===== src/rtl/shift_seq_pkg.sv =====
// Shared types and constants for the shift sequencer: FSM state encoding,
// counter-width helper and default timing/order-field sizes.
package shift_seq_pkg;

  typedef enum logic [1:0] {
    IDLE,
    ARM,
    SHIFT
  } state_t;

  localparam int DEF_WORD_PI    = 18;
  localparam int DEF_ORDER_BITS = 10;

  // Bits needed to hold a shift count in 0..order_bits.
  function automatic int cnt_w(input int order_bits);
    return $clog2(order_bits + 1);
  endfunction

endpackage


===== src/rtl/shift_sequencer_lsb_encoder.sv =====
// Priority encoder: shift count = (index of least significant set bit) + 1,
// or 0 when the order position field is empty.
module lsb_encoder
  import shift_seq_pkg::*;
#(
  parameter int ORDER_BITS = DEF_ORDER_BITS
) (
  input  logic [ORDER_BITS-1:0]        order_pos,
  output logic [cnt_w(ORDER_BITS)-1:0] n
);

  localparam int CW = cnt_w(ORDER_BITS);

  // Scan from the top down so the lowest set bit is the last one to win.
  always_comb begin
    n = '0;
    for (int i = ORDER_BITS - 1; i >= 0; i--) begin
      if (order_pos[i]) n = CW'(i + 1);
    end
  end

endmodule


===== src/rtl/shift_sequencer.sv =====
// Shift-control unit: holds g5 open for n d0-aligned steps and pulses ep2 at
// the end. Long-accumulator mode is built only with SHIFT_SEQ_LONG_EN defined.
module shift_sequencer
  import shift_seq_pkg::*;
#(
  parameter int WORD_PI     = DEF_WORD_PI,
  parameter int ORDER_BITS  = DEF_ORDER_BITS,
  parameter int LONG_FACTOR = 4
) (
  input  logic                         clk,
  input  logic                         rst_n,
  input  logic                         d0,
  input  logic                         start,
  input  logic                         dir_left,
  input  logic [ORDER_BITS-1:0]        order_pos,
`ifdef SHIFT_SEQ_LONG_EN
  input  logic                         long_mode,
`endif
  input  logic                         abort,
  output logic                         g5,
  output logic                         shift_left,
  output logic                         ep2,
  output logic                         busy,
  output logic [cnt_w(ORDER_BITS)-1:0] remaining
);

  localparam int CW = cnt_w(ORDER_BITS);

  if (WORD_PI < 1 || LONG_FACTOR < 1) begin : g_bad_param
    $error("shift_sequencer: WORD_PI and LONG_FACTOR must be positive");
  end

  state_t        state_q, state_d;
  logic [CW-1:0] n_enc, n_q, n_d, rem_d;
  logic          dir_q, dir_d;
  logic          g5_d, sl_d, ep2_d, busy_d;
  logic          step;

`ifdef SHIFT_SEQ_LONG_EN
  localparam int MW = (LONG_FACTOR > 1) ? $clog2(LONG_FACTOR) : 1;
  logic          long_q, long_d;
  logic [MW-1:0] mc_q, mc_d;
`endif

  lsb_encoder #(.ORDER_BITS(ORDER_BITS)) u_enc (
    .order_pos (order_pos),
    .n         (n_enc)
  );

  always_comb begin
    state_d = state_q;
    n_d     = n_q;
    dir_d   = dir_q;
    rem_d   = remaining;
    ep2_d   = 1'b0;
`ifdef SHIFT_SEQ_LONG_EN
    long_d  = long_q;
    mc_d    = mc_q;
    step    = !long_q || (mc_q == MW'(LONG_FACTOR - 1));
`else
    step    = 1'b1;
`endif

    if (abort) begin
      state_d = IDLE;
      rem_d   = '0;
    end else begin
      case (state_q)
        IDLE: begin
          // busy is still high during the ep2 clock, so a start there is dropped.
          if (start && !busy) begin
            state_d = ARM;
            n_d     = n_enc;
            dir_d   = dir_left;
`ifdef SHIFT_SEQ_LONG_EN
            long_d  = long_mode;
`endif
          end
        end
        ARM: begin
          if (d0) begin
            if (n_q == '0) begin
              state_d = IDLE;
              ep2_d   = 1'b1;
            end else begin
              state_d = SHIFT;
              rem_d   = n_q;
`ifdef SHIFT_SEQ_LONG_EN
              mc_d    = '0;
`endif
            end
          end
        end
        SHIFT: begin
          if (d0) begin
            if (step) begin
              rem_d = remaining - CW'(1);
`ifdef SHIFT_SEQ_LONG_EN
              mc_d  = '0;
`endif
              if (remaining == CW'(1)) begin
                state_d = IDLE;
                ep2_d   = 1'b1;
              end
            end
`ifdef SHIFT_SEQ_LONG_EN
            else begin
              mc_d = mc_q + MW'(1);
            end
`endif
          end
        end
        default: state_d = IDLE;
      endcase
    end

    g5_d   = (state_d == SHIFT);
    sl_d   = g5_d && dir_d;
    busy_d = (state_d != IDLE) || ep2_d;
  end

  // Control and output register stage.
  always_ff @(posedge clk or negedge rst_n) begin
    if (!rst_n) begin
      state_q    <= IDLE;
      g5         <= 1'b0;
      shift_left <= 1'b0;
      ep2        <= 1'b0;
      busy       <= 1'b0;
      remaining  <= '0;
`ifdef SHIFT_SEQ_LONG_EN
      mc_q       <= '0;
`endif
    end else begin
      state_q    <= state_d;
      g5         <= g5_d;
      shift_left <= sl_d;
      ep2        <= ep2_d;
      busy       <= busy_d;
      remaining  <= rem_d;
`ifdef SHIFT_SEQ_LONG_EN
      mc_q       <= mc_d;
`endif
    end
  end

  // Order latches carry data only; they are qualified by state, so no reset.
  always_ff @(posedge clk) begin
    n_q   <= n_d;
    dir_q <= dir_d;
`ifdef SHIFT_SEQ_LONG_EN
    long_q <= long_d;
`endif
  end

endmodule


===== config.mk =====
export PLATFORM = asap7
export DESIGN_NAME = shift_sequencer
export DESIGN_NICKNAME = d
export VERILOG_FILES = /design/src/rtl/shift_seq_pkg.sv /design/src/rtl/shift_sequencer_lsb_encoder.sv /design/src/rtl/shift_sequencer.sv
export SDC_FILE = /design/constraint.sdc
export NUM_CORES = 1
export LEC_CHECK = 0
export BUFFER_PORTS_ARGS = -buffer_cell BUFx3_ASAP7_75t_R
export CAP_MARGIN = 5
export CORE_MARGIN = 0.5
export CORE_UTILIZATION = 47
export CORNER = BC
export CTS_CLUSTER_DIAMETER = 40
export DETAILED_ROUTE_END_ITERATION = 6
export PLACE_DENSITY = 0.83
export SYNTH_ARGS = -nofsm -noshare
export SYNTH_HDL_FRONTEND = slang
export SYNTH_SLANG_ARGS = --single-unit
export TNS_END_PERCENT = 30

===== constraint.sdc =====
# times in ps, capacitances in fF
create_clock -name clk -period 161 [get_ports clk]
set_input_delay 32.2 -clock clk [delete_from_list [all_inputs] [get_ports clk]]
set_output_delay 32.2 -clock clk [all_outputs]
set_load 10 [all_outputs]

# --- Word-level counts from Yosys, hierarchy flattened ---
# Index checks and enable logic that the tools add are counted.
classes:
  addsub: 1
  n_reduce_logical: 12
  n_eq_ne: 7
  muxes: 30
  n_bitwise: 1
ops:
  columns: ["cell", "count"]
  rows:
  - ["two-way mux 4 bit", 7]
  - ["two-way mux 2 bit", 8]
  - ["two-way mux 3 bit", 4]
  - ["!= test 3 bit (second input constant)", 3]
  - ["two-way mux 1 bit", 8]
  - ["case mux 4 bit (2 select lines)", 1]
  - ["OR reduction 7 bit", 1]
  - ["case mux 2 bit (3 select lines)", 1]
  - ["== test 2 bit (second input constant)", 2]
  - ["== test 4 x 1 -> 1 bit (second input constant)", 1]
  - ["zero test 4 bit", 1]
  - ["AND reduction 4 bit", 1]
  - ["subtractor 4 x 1 -> 4 bit (second input constant)", 1]
  - ["AND reduction 3 bit", 1]
  - ["nonzero test 3 bit", 1]
  - ["OR reduction 3 bit", 1]
  - ["== test 2 x 1 -> 1 bit (second input constant)", 1]
  - ["logical AND 1 bit", 2]
  - ["zero test 2 bit", 1]
  - ["case mux 1 bit (2 select lines)", 1]
  - ["nonzero test 2 bit", 1]
  - ["zero test 1 bit", 1]
  - ["logical OR 1 bit", 1]
  - ["inverter 1 bit", 1]
totals:
  wordCells: 61
  regBits: 15
  in_bits: 16
  out_inout_bits: 8

# --- Depth between registers and ports, before layout ---
# Gate-level depths: netlist of the first run.
depth:
  depth_word: 9
  mapped_depth: 5
  ltp_nobuf: 5

# --- Hierarchy ---
# A second synthesis of the first run with hierarchy kept.
hier_totals:
  hier_cells: 102
  area_unflattened_um2: 13.341
modules_own_cells:
  columns: ["mod", "seq_area_each_um2", "cells_each", "instances", "area_per_inst_um2"]
  rows:
  - ["shift_sequencer", 4.870, 85, 1, 11.722]
  - ["lsb_encoder", 0.000, 17, 1, 1.618]

# --- Worst setup path after synthesis of the first run ---
# OpenSTA, ideal clock, no wires.
synth_timing:
  kind: "register to register"
  start: "register remaining[2]"
  end: "register remaining[2]"
  stages_incl_launch_ff: 6
  arrival_time_ps: 160.2
  synth_period_minus_slack_ps: 175.5
  setup_ps: 15.4
  t_required_ps: 145.6
  n_path_buf: 0
  path_slack_ps: -14.5
  path_cell_list: "DFFASRHQNx1 > INVx1 > XNOR2x2 > AND2x2 > AO21x1 > OAI22x1"
synth_via:
  elab_chain_len: 4
synth_rtl:
  columns: ["item", "line_no", "text"]
  rows:
  - ["start, declared", "shift_sequencer.sv:24", "output logic [cnt_w(ORDER_BITS)-1:0] remaining"]
  - ["start signal, assigned", "shift_sequencer.sv:140", "remaining <= rem_d;"]
  - ["subtractor 4 x 1 -> 4 bit", "shift_sequencer.sv:97", "rem_d = remaining - CW'(1);"]
  - ["two-way mux 4 bit", "shift_sequencer.sv:95", "if (d0) begin"]
  - ["case mux 4 bit (2 select lines)", "shift_sequencer.sv:68", "case (state_q)"]
  - ["two-way mux 4 bit", "shift_sequencer.sv:64", "if (abort) begin"]
# Every way passes these cells. The select of a mux whose other input is x is not followed.
# A chain may end at the register's enable or synchronous reset.

==> results.json, run 1 <==
{
  "clkTransAtPathRegs_ps": 19,
  "htree_levels": 1,
  "crit_fanout": 4,
  "core_sq_um": 24.7,
  "antenna_cells": 0,
  "worst_slew_pin_slew_ps": 49.0,
  "fmaxAchievable_mhz": 6280,
  "max-slew-margin-rel_pct": 84.7,
  "dieArea_sq_um": 37.4,
  "rsz0062_at_grt": "yes",
  "firstDrtPassIters": 2,
  "wl_um": 215,
  "grt_pass1_vias": 934,
  "grt_start_max_net_pins": 10,
  "dp_slack_ps": 1.52,
  "gr-usage-all-layers_pct": 8.00,
  "timing.final.ws_setup_ps": 1.70,
  "regArea_sq_um": 4.87,
  "yosysUniqueCellTypes": 35,
  "endpoint_kind": "flip-flop",
  "synthFlopType": "DFFASRHQNx1",
  "p_sw_share_pct": 35.7,
  "start_util_pct": 49.9,
  "synth_fa_ha_area_share_pct": 0,
  "yosys.area_share.simple_pct": 29.0,
  "dp_hpwl_um": 183,
  "remaining_drc_errors": 0,
  "max_cap_viol_count": 0,
  "yosysSeqAreaShare_pct": 39.6,
  "place_congestion": 0.486,
  "fin_crit_ps": 159,
  "clock_path_buffers": 2,
  "design_area_sq_um": 16.7,
  "grt_overflow": 0,
  "root_buffer": "BUFx2",
  "drv_slew": 0,
  "place_area_sq_um": 16.3,
  "vias": 964,
  "synth_compound_area_share_pct": 21.9,
  "synth_comb_area_leader": "simple AND/OR/NAND/NOR gates",
  "reg2reg_from": "g5",
  "r2r_end": "remaining[0]",
  "ir_worst_vdd_uv": 13100,
  "crit_required_ps": 179,
  "status": "finished, final reports clean",
  "synthArstFlopShare_pct": 64.3,
  "leakage_nw": 9.51,
  "ys_warn_count": 1,
  "row_count": 18,
  "clk_latency_ps": 31,
  "rr_worst_depth": 4,
  "fin_crit_sh_pct": 98.9,
  "synth_area_per_cell_sq_um": 0.130,
  "post_cts_resize_count": 0,
  "cts_setup_buffers": 0,
  "cts_sinks": 14,
  "fin_worst_skew_ps": 2.43,
  "hold_path_class": "in -> async",
  "multi_input_comb_area_sq_um": 6.43,
  "pwr-share-comb_pct": 42.3,
  "synth_area_leaders": "DFFASRHQNx1, DFFHQNx1, AO21x1, INVx1, OR3x1",
  "area_growth_pct": 36.0,
  "power.switching_uw": 153,
  "grt_pass1_wl_um": 369,
  "synth_cells": 95,
  "via_per_inst": 5.57,
  "wire_per_inst_um": 1.24,
  "path_class": "reg -> reg",
  "synth_area_sq_um": 12.3,
  "p_per_area_nw_per_um2": 25600,
  "drive_above_1_share_pct": 42.3,
  "tns_ps": 0,
  "nFillCells": 144,
  "hold_violations": 0,
  "yosys_register_bits": 14,
  "synth_xor_xnor_area_share_pct": 1.30,
  "p_int_uw": 275,
  "setup_violations": 0,
  "clkPwrFrac_pct": 22.3,
  "final_nets": 154,
  "synth_top_cell_by_area": "DFFASRHQNx1",
  "antenna_left": 0,
  "cts-buffers-inserted": 3,
  "r2r_slack_ps": 2,
  "port_buffers": 23,
  "cp_data_arrival_time_ps": 177,
  "top_level_ports": 24,
  "die_h_um": 6.12,
  "yosysTopAreaCellShare_pct": 27.7,
  "sequentialPowerShare_pct": 35.4,
  "fin_hold_ws_ps": 3.93,
  "die_width_um": 6.12,
  "critical_path.startpoint_type": "flip-flop",
  "cts_tree": "built",
  "drtIter0Drc": 19
}
worst max path at each step:
stage / from / end / slack (ps) / cells past startpoint
final: g5 / remaining[0] / 2 / 4
after global routing: g5 / remaining[0] / -2 / 4
after CTS: g5 / remaining[0] / 2 / 4
after detailed placement: g5 / n_q[3] / 2 / 4
after global placement: g5 / n_q[3] / 4 / 4
after floorplan: remaining[0] / busy / -8 / 5
timing repair:
action                                 CTS  global route
hold buffers                             1             0
setup endpoints to repair                0             7
endpoints found under the hold margin    9             0
routing by layer:
metal | wire (um) | up-vias | part of all wire (%) | GRT usage (%)
M1 | - | 401 | - | -
M2 | 74 | 498 | 34 | 15.9
M3 | 113 | 55 | 53 | 17.4
M4 | 19 | 10 | 8.8 | 1.54
M5 | 7 | 0 | 3.3 | 4.27
M6 | 0 | 0 | 0 | 0
M7 | 0 | - | 0 | 0
flip-flops by register name, indices dropped and copies added (netlist names):
| signal | flops |
|---|---|
| busy | 1 |
| state_q | 1 |
| n_q | 4 |
| dir_q | 1 |
| g5 | 1 |
| shift_left | 1 |
| remaining | 4 |
| ep2 | 1 |
cell usage after synthesis, types with 2 or more instances:
master	count
AND2x2	5
AND3x1	3
AND4x1	2
AO21x1	9
AO32x1	2
AOI21x1	2
DFFASRHQNx1	9
DFFHQNx1	5
INVx1	15
NAND2x1	5
NOR2x1	3
OA211x2	2
OA21x2	3
OAI21x1	3
OR3x1	6
OR4x1	2
layout make-up:
class                           count  area share, %
Tap cell                           36           6.27
Tie cell                            9           2.35
Multi-Input combinational cell     61           38.4
Clock buffer                        4           2.35
Inverter                           18           5.40
Timing Repair Buffer               31           16.1
Sequential cell                    14           29.1
per-stage QoR:
| step | util, % | instances | power [mW] |
|---|---|---|---|
| 6_report | 67.8 | 173 | 0.429 |
| 5_1_grt | 67.8 | 173 | 0.442 |
| 4_1_cts | 67.8 | 173 | 0.430 |
| 3_5_place_dp | 66.0 | 168 | 0.336 |
| 3_3_place_gp | 66.0 | 168 | 0.335 |
| 2_1_floorplan | - | 103 | 0.281 |
power groups by stage:
stage | Combinational, mW | Clock, mW | Sequential (mW)
2_1_floorplan | 0.123 | 0 | 0.158
6_report | 0.181 | 0.0956 | 0.152
4_1_cts | 0.181 | 0.0970 | 0.152
3_3_place_gp | 0.179 | 0 | 0.155
5_1_grt | 0.187 | 0.102 | 0.153
3_5_place_dp | 0.181 | 0 | 0.155
placed cells by master, fill, tap and decap left out, types with 2 or more instances in the layout:
cell,instances
OR4x1,2
INVx1,14
NOR2x1,3
BUFx2,4
AO32x1,2
AND3x1,3
TIEHIx1,9
DFFHQNx1,5
AND2x2,5
OAI21x1,3
BUFx3,30
AND4x1,2
DFFASRHQNx1,9
AOI21x1,2
NAND2x1,5
OA21x2,3
INVx2,2
OR3x1,6
OA211x2,2
AO21x1,9
critical path: stages (launching register included):
cell and delay, ps:
DFFASRHQNx1 55, INVx3 11, OR4x2 41, OR4x1 29, NAND2x1 9
kinds of logic after synthesis:
group / Yosys count
and+or+nand+nor: 35
AOI/OAI and AO/OA: 25
buffers and inverters: 19
DFF: 14
xor gates and xnor gates: 1
other: 1
Note: power is estimated with default switching activity, not from simulation.
==> run 2: changes to the inputs <==
REMOVE_ABC_BUFFERS = 1   (was default)
==> results.json, run 2 (synthesis gave the netlist of run 1 again) <==
{
  "wl_m4_um": 16,
  "die_width_um": 6.12,
  "worst_slew_pin_slew_ps": 48.4,
  "final_cell_mix": "BUFx3, INVx1, AO21x1, DFFASRHQNx1, TIEHIx1",
  "path_delay_family": "simple AND/OR/NAND/NOR gates",
  "dpl.cell_count": 169,
  "crit_fanout": 4,
  "cts_tree": "built",
  "wire_per_inst_um": 1.32,
  "antenna_left": 0,
  "grt_start_max_net_pins": 10,
  "dieArea_sq_um": 37.4,
  "endpoint_kind": "flip-flop",
  "clkTransAtPathRegs_ps": 20,
  "cpPeakStageDelay_ps": 55,
  "firstDrtPassIters": 3,
  "cts_setup_buffers": 0,
  "post_cts_resize_count": 0,
  "row_count": 18,
  "nFillCells": 150,
  "clk_latency_ps": 32,
  "leakage_nw": 9.51,
  "multi_input_comb_area_sq_um": 6.43,
  "mostFrequentLayoutCell": "BUFx3",
  "via_per_inst": 5.60,
  "max_cap_viol_count": 0,
  "cp_data_arrival_time_ps": 178,
  "ir_worst_vdd_uv": 9900,
  "crit_required_ps": 179,
  "htree_levels": 1,
  "status": "finished, final reports clean",
  "port_buffers": 23,
  "max-slew-margin-rel_pct": 84.9,
  "fmaxAchievable_mhz": 6220,
  "path_class": "reg -> reg",
  "die_h_um": 6.12,
  "wl_m2_um": 78,
  "grt_pass1_vias": 973,
  "grt_pass1_wl_um": 387,
  "dp_slack_ps": 1.25,
  "route.m3.wl_um": 122,
  "setup_violations": 0,
  "final_cells": 174,
  "fin_worst_skew_ps": 2.95,
  "rsz0062_at_grt": "yes",
  "clock_path_buffers": 2,
  "core_sq_um": 24.7,
  "grt_overflow": 0,
  "cp_num_buf_inv": 1,
  "critical_path.startpoint_type": "flip-flop",
  "vias": 975,
  "drive_above_1_share_pct": 42.0,
  "cts_sinks": 14,
  "drtIter0Drc": 3,
  "dp_hpwl_um": 193,
  "hold_path_class": "in -> async",
  "timing.final.ws_setup_ps": 0.229,
  "final_nets": 155,
  "fin_crit_sh_pct": 99.9,
  "hold_violations": 0,
  "gr-usage-all-layers_pct": 8.73,
  "remaining_drc_errors": 0,
  "top_regs": "n_q (4), remaining (4)",
  "drv_slew": 0,
  "root_buffer": "BUFx2",
  "cp_slowest_cell": "DFFASRHQNx1",
  "final_util_pct": 67.7,
  "p_per_area_nw_per_um2": 24600,
  "wl_um": 229,
  "regArea_sq_um": 4.87,
  "worstPathCellList": "INVx3 -> OR4x2 -> OR4x1 -> NAND2x1",
  "area_growth_pct": 35.8,
  "place_congestion": 0.491,
  "fin_crit_ps": 161,
  "antenna_cells": 0,
  "start_util_pct": 49.9,
  "top_level_ports": 24,
  "cts-buffers-inserted": 3
}
run 2: cell count changes in the layout (fill, tap and decap cells not counted):
cell   delta
BUFx2     +1
BUFx3     +1
BUFx8     -1
INVx1     +1
INVx2     -1
run 2: where the power goes:
| group | switching, mW | internal, mW |
|---|---|---|
| logic | 0.0958 | 0.0888 |
| clock network | 0.0426 | 0.0331 |
| registers | 0.0157 | 0.135 |
run 2: timing repair:
item                                   in CTS  in global routing
hold buffers                                1                  0
setup endpoints to repair                   0                  3
endpoints found under the hold margin       9                  0
run 2: cell type report:
class | instances | area share, %
inverters | 18 | 5.32
clock buffers | 4 | 1.75
tie cells | 9 | 2.36
repair buffers | 32 | 16.7
multi-input cells | 61 | 38.5
well taps | 36 | 6.28
flip-flops and latches | 14 | 29.1
run 2: final timing paths:
| path | from | to | slack, ps | cells past startpoint |
|---|---|---|---|---|
| worst max register to register | g5 | remaining[0] | 0.2 | 4 |
| worst min register to register | dir_q | dir_q | 45 | 2 |
| worst max-delay path | g5 | remaining[0] | 0.2 | 4 |
| min in group clk | d0 | ep2 | 11 | 2 |
| max in group asynchronous | rst_n | remaining[0] | 142 | 2 |
| worst min-delay path | rst_n | ep2 | 4 | 2 |
run 2: per-stage QoR:
step	hold WS (ps)	area, sq um	total power, mW	TNS [ps]
3_3_place_gp	36.1	16.3	0.336	0
4_1_cts	3.88	16.7	0.412	0
3_5_place_dp	36.9	16.3	0.339	0
6_report	4.42	16.7	0.411	0
5_1_grt	3.78	16.7	0.424	-4.20
2_1_floorplan	15.3	12.6	0.279	-28.2
run 2: routing by layer:
metal | share of wire [%] | GRT usage [%]
M2 | 34 | 15.9
M3 | 53 | 19.2
M4 | 7.0 | 1.90
M5 | 4.4 | 5.73
M6 | 0 | 0
M7 | 0 | 0
run 2: worst register-to-register path, stage delays in order, from the launching register on:
cell and delay, ps:
DFFASRHQNx1 55, INVx3 11, OR4x2 41, OR4x1 30, NAND2x1 9
==> run 3: changes to the inputs <==
ABC_AREA = 1   (was default)
CORE_UTILIZATION = 49   (was 47)
PLACE_DENSITY = 0.85   (was 0.83)
==> results.json, run 3 <==
{
  "clkTransAtPathRegs_ps": 19,
  "dp_hpwl_um": 204,
  "grt_start_max_net_pins": 10,
  "synthTopCellsByCount": "INVx1, NOR2x1, AO21x1, NAND2x1, DFFASRHQNx1",
  "antenna_cells": 0,
  "synthFlopType": "DFFASRHQNx1",
  "nFillCells": 168,
  "regArea_sq_um": 4.87,
  "setup_violations": 0,
  "wire_per_inst_um": 1.14,
  "hold_path_class": "in -> async",
  "final_nets": 183,
  "crit_fanout": 5,
  "fmaxAchievable_mhz": 6290,
  "ys_warn_count": 1,
  "synth_area_per_cell_sq_um": 0.119,
  "via_per_inst": 5.15,
  "fin_worst_skew_ps": 2.86,
  "remaining_drc_errors": 0,
  "grt_pass1_wl_um": 408,
  "final_cell_mix": "BUFx3, INVx1, NOR2x1",
  "max_cap_viol_count": 0,
  "grt_pass1_vias": 1034,
  "cp_data_arrival_time_ps": 176,
  "design_area_sq_um": 19.4,
  "htree_levels": 1,
  "dieArea_sq_um": 41.9,
  "path_class": "reg -> reg",
  "firstDrtPassIters": 2,
  "yosysTopAreaCellShare_pct": 23.2,
  "synthArstFlopShare_pct": 64.3,
  "place_congestion": 0.470,
  "dpl.cell_count": 196,
  "port_buffers": 23,
  "top_regs": "n_q (4), remaining (4)",
  "area_growth_pct": 32.4,
  "worst_slew_pin_slew_ps": 41.2,
  "die_h_um": 6.47,
  "core_sq_um": 29.2,
  "cts_tree": "built",
  "rsz0062_at_grt": "yes",
  "synth_top_cell_by_area": "DFFASRHQNx1",
  "critical_path.startpoint_type": "flip-flop",
  "fin_crit_ps": 159,
  "cts-buffers-inserted": 3,
  "status": "finished, final reports clean",
  "top_level_ports": 24,
  "ir_worst_vdd_uv": 17600,
  "clk_latency_ps": 31,
  "yosys_register_bits": 14,
  "wl_um": 235,
  "yosysUniqueCellTypes": 27,
  "p_per_area_nw_per_um2": 28900,
  "place_area_sq_um": 18.5,
  "vias": 1061,
  "drive_above_1_share_pct": 36.7,
  "endpoint_kind": "flip-flop",
  "synth_cells": 123,
  "crit_required_ps": 178,
  "synth_area_leaders": "DFFASRHQNx1, DFFHQNx1, NOR2x1, AO21x1, NAND2x1",
  "fin_crit_sh_pct": 98.7,
  "die_width_um": 6.47,
  "clock_path_buffers": 2,
  "drtIter0Drc": 30,
  "final_cells": 206,
  "grt_overflow": 0,
  "row_count": 20,
  "gr-usage-all-layers_pct": 7.65,
  "start_util_pct": 50.3,
  "synth_area_sq_um": 14.7,
  "hold_violations": 0,
  "leakage_nw": 11.5,
  "power_uw": 561,
  "mostFrequentLayoutCell": "BUFx3",
  "root_buffer": "BUFx2",
  "fin_hold_ws_ps": 5.11,
  "synth_most_common_cell": "INVx1",
  "max-slew-margin-rel_pct": 87.1,
  "r2r_slack_ps": 2,
  "multi_input_comb_area_sq_um": 8.31,
  "cts_sinks": 14,
  "antenna_left": 0,
  "yosysSeqAreaShare_pct": 33.2,
  "drv_slew": 0
}
-- run 3: power by group --
group	total [mW]	internal, mW	switching [mW]
clock network	0.0740	0.0331	0.0410
registers	0.179	0.149	0.0296
logic	0.308	0.136	0.172
-- run 3: cells by family after synthesis --
logic type                count (synthesis)  share of synthesized area [%]
other                                     1                          0.298
xor gates and xnor gates                  2                           2.18
and+or+nand+nor                          47                           33.1
buffers and inverters                    29                           9.93
AOI/OAI and AO/OA                        30                           21.4
DFF                                      14                           33.2
-- run 3: metrics by stage --
stage | TNS, ps | setup WS (ps) | util (%)
6_report | 0 | 2.02 | 66.6
3_5_place_dp | 0 | 2.30 | 63.3
4_1_cts | -5.54 | -5.54 | 65.3
2_1_floorplan | -6.92 | -2.31 | -
3_3_place_gp | 0 | 5.51 | 63.3
5_1_grt | -8.66 | -1.84 | 66.6
-- run 3: layout make-up --
| cell class | instances | share of cell area [%] |
|---|---|---|
| multi-input cells | 79 | 42.8 |
| flip-flops and latches | 14 | 25.1 |
| repair buffers | 32 | 15.5 |
| inverters | 28 | 7.13 |
| well taps | 40 | 6.00 |
| tie cells | 9 | 2.03 |
| clock buffers | 4 | 1.50 |
-- run 3: metal layers --
| metal | vias to the layer above | part of all wire (%) | wire [um] | global-route usage, % |
|---|---|---|---|---|
| M7 | - | 0 | 0 | 0 |
| M6 | 0 | 0 | 0 | 0 |
| M5 | 0 | 3.8 | 9 | 4.02 |
| M4 | 11 | 6.0 | 14 | 1.30 |
| M3 | 49 | 53 | 125 | 17.2 |
| M2 | 546 | 37 | 86 | 14.8 |
| M1 | 455 | - | - | - |
-- run 3: worst max-delay path: stages, from the launching register on --
cell         delay, ps
DFFASRHQNx1         56
INVx4               12
NOR2x2              15
NOR2x1              12
OAI21x1             19
AO21x1              23
OAI21x1              6
-- run 3: final timing paths --
check	startpoint	end	depth (start not counted)
max in group asynchronous	rst_n	remaining[3]	2
worst min-delay path	rst_n	busy	2
worst min register to register	n_q[1]	n_q[1]	1
min in group clk	order_pos[3]	n_q[0]	4
worst max-delay path	state_q[0]	remaining[1]	6
worst max register to register	state_q[0]	remaining[1]	6
-- run 3: repair_timing --
item | CTS | global route
hold endpoints to repair | 9 | 0
setup buffers | 1 | 4
hold buffers | 1 | 0
endpoints found under the setup margin | 6 | 7
pin swaps | 0 | 9
resized for setup | 2 | 0
cloned | 0 | 0
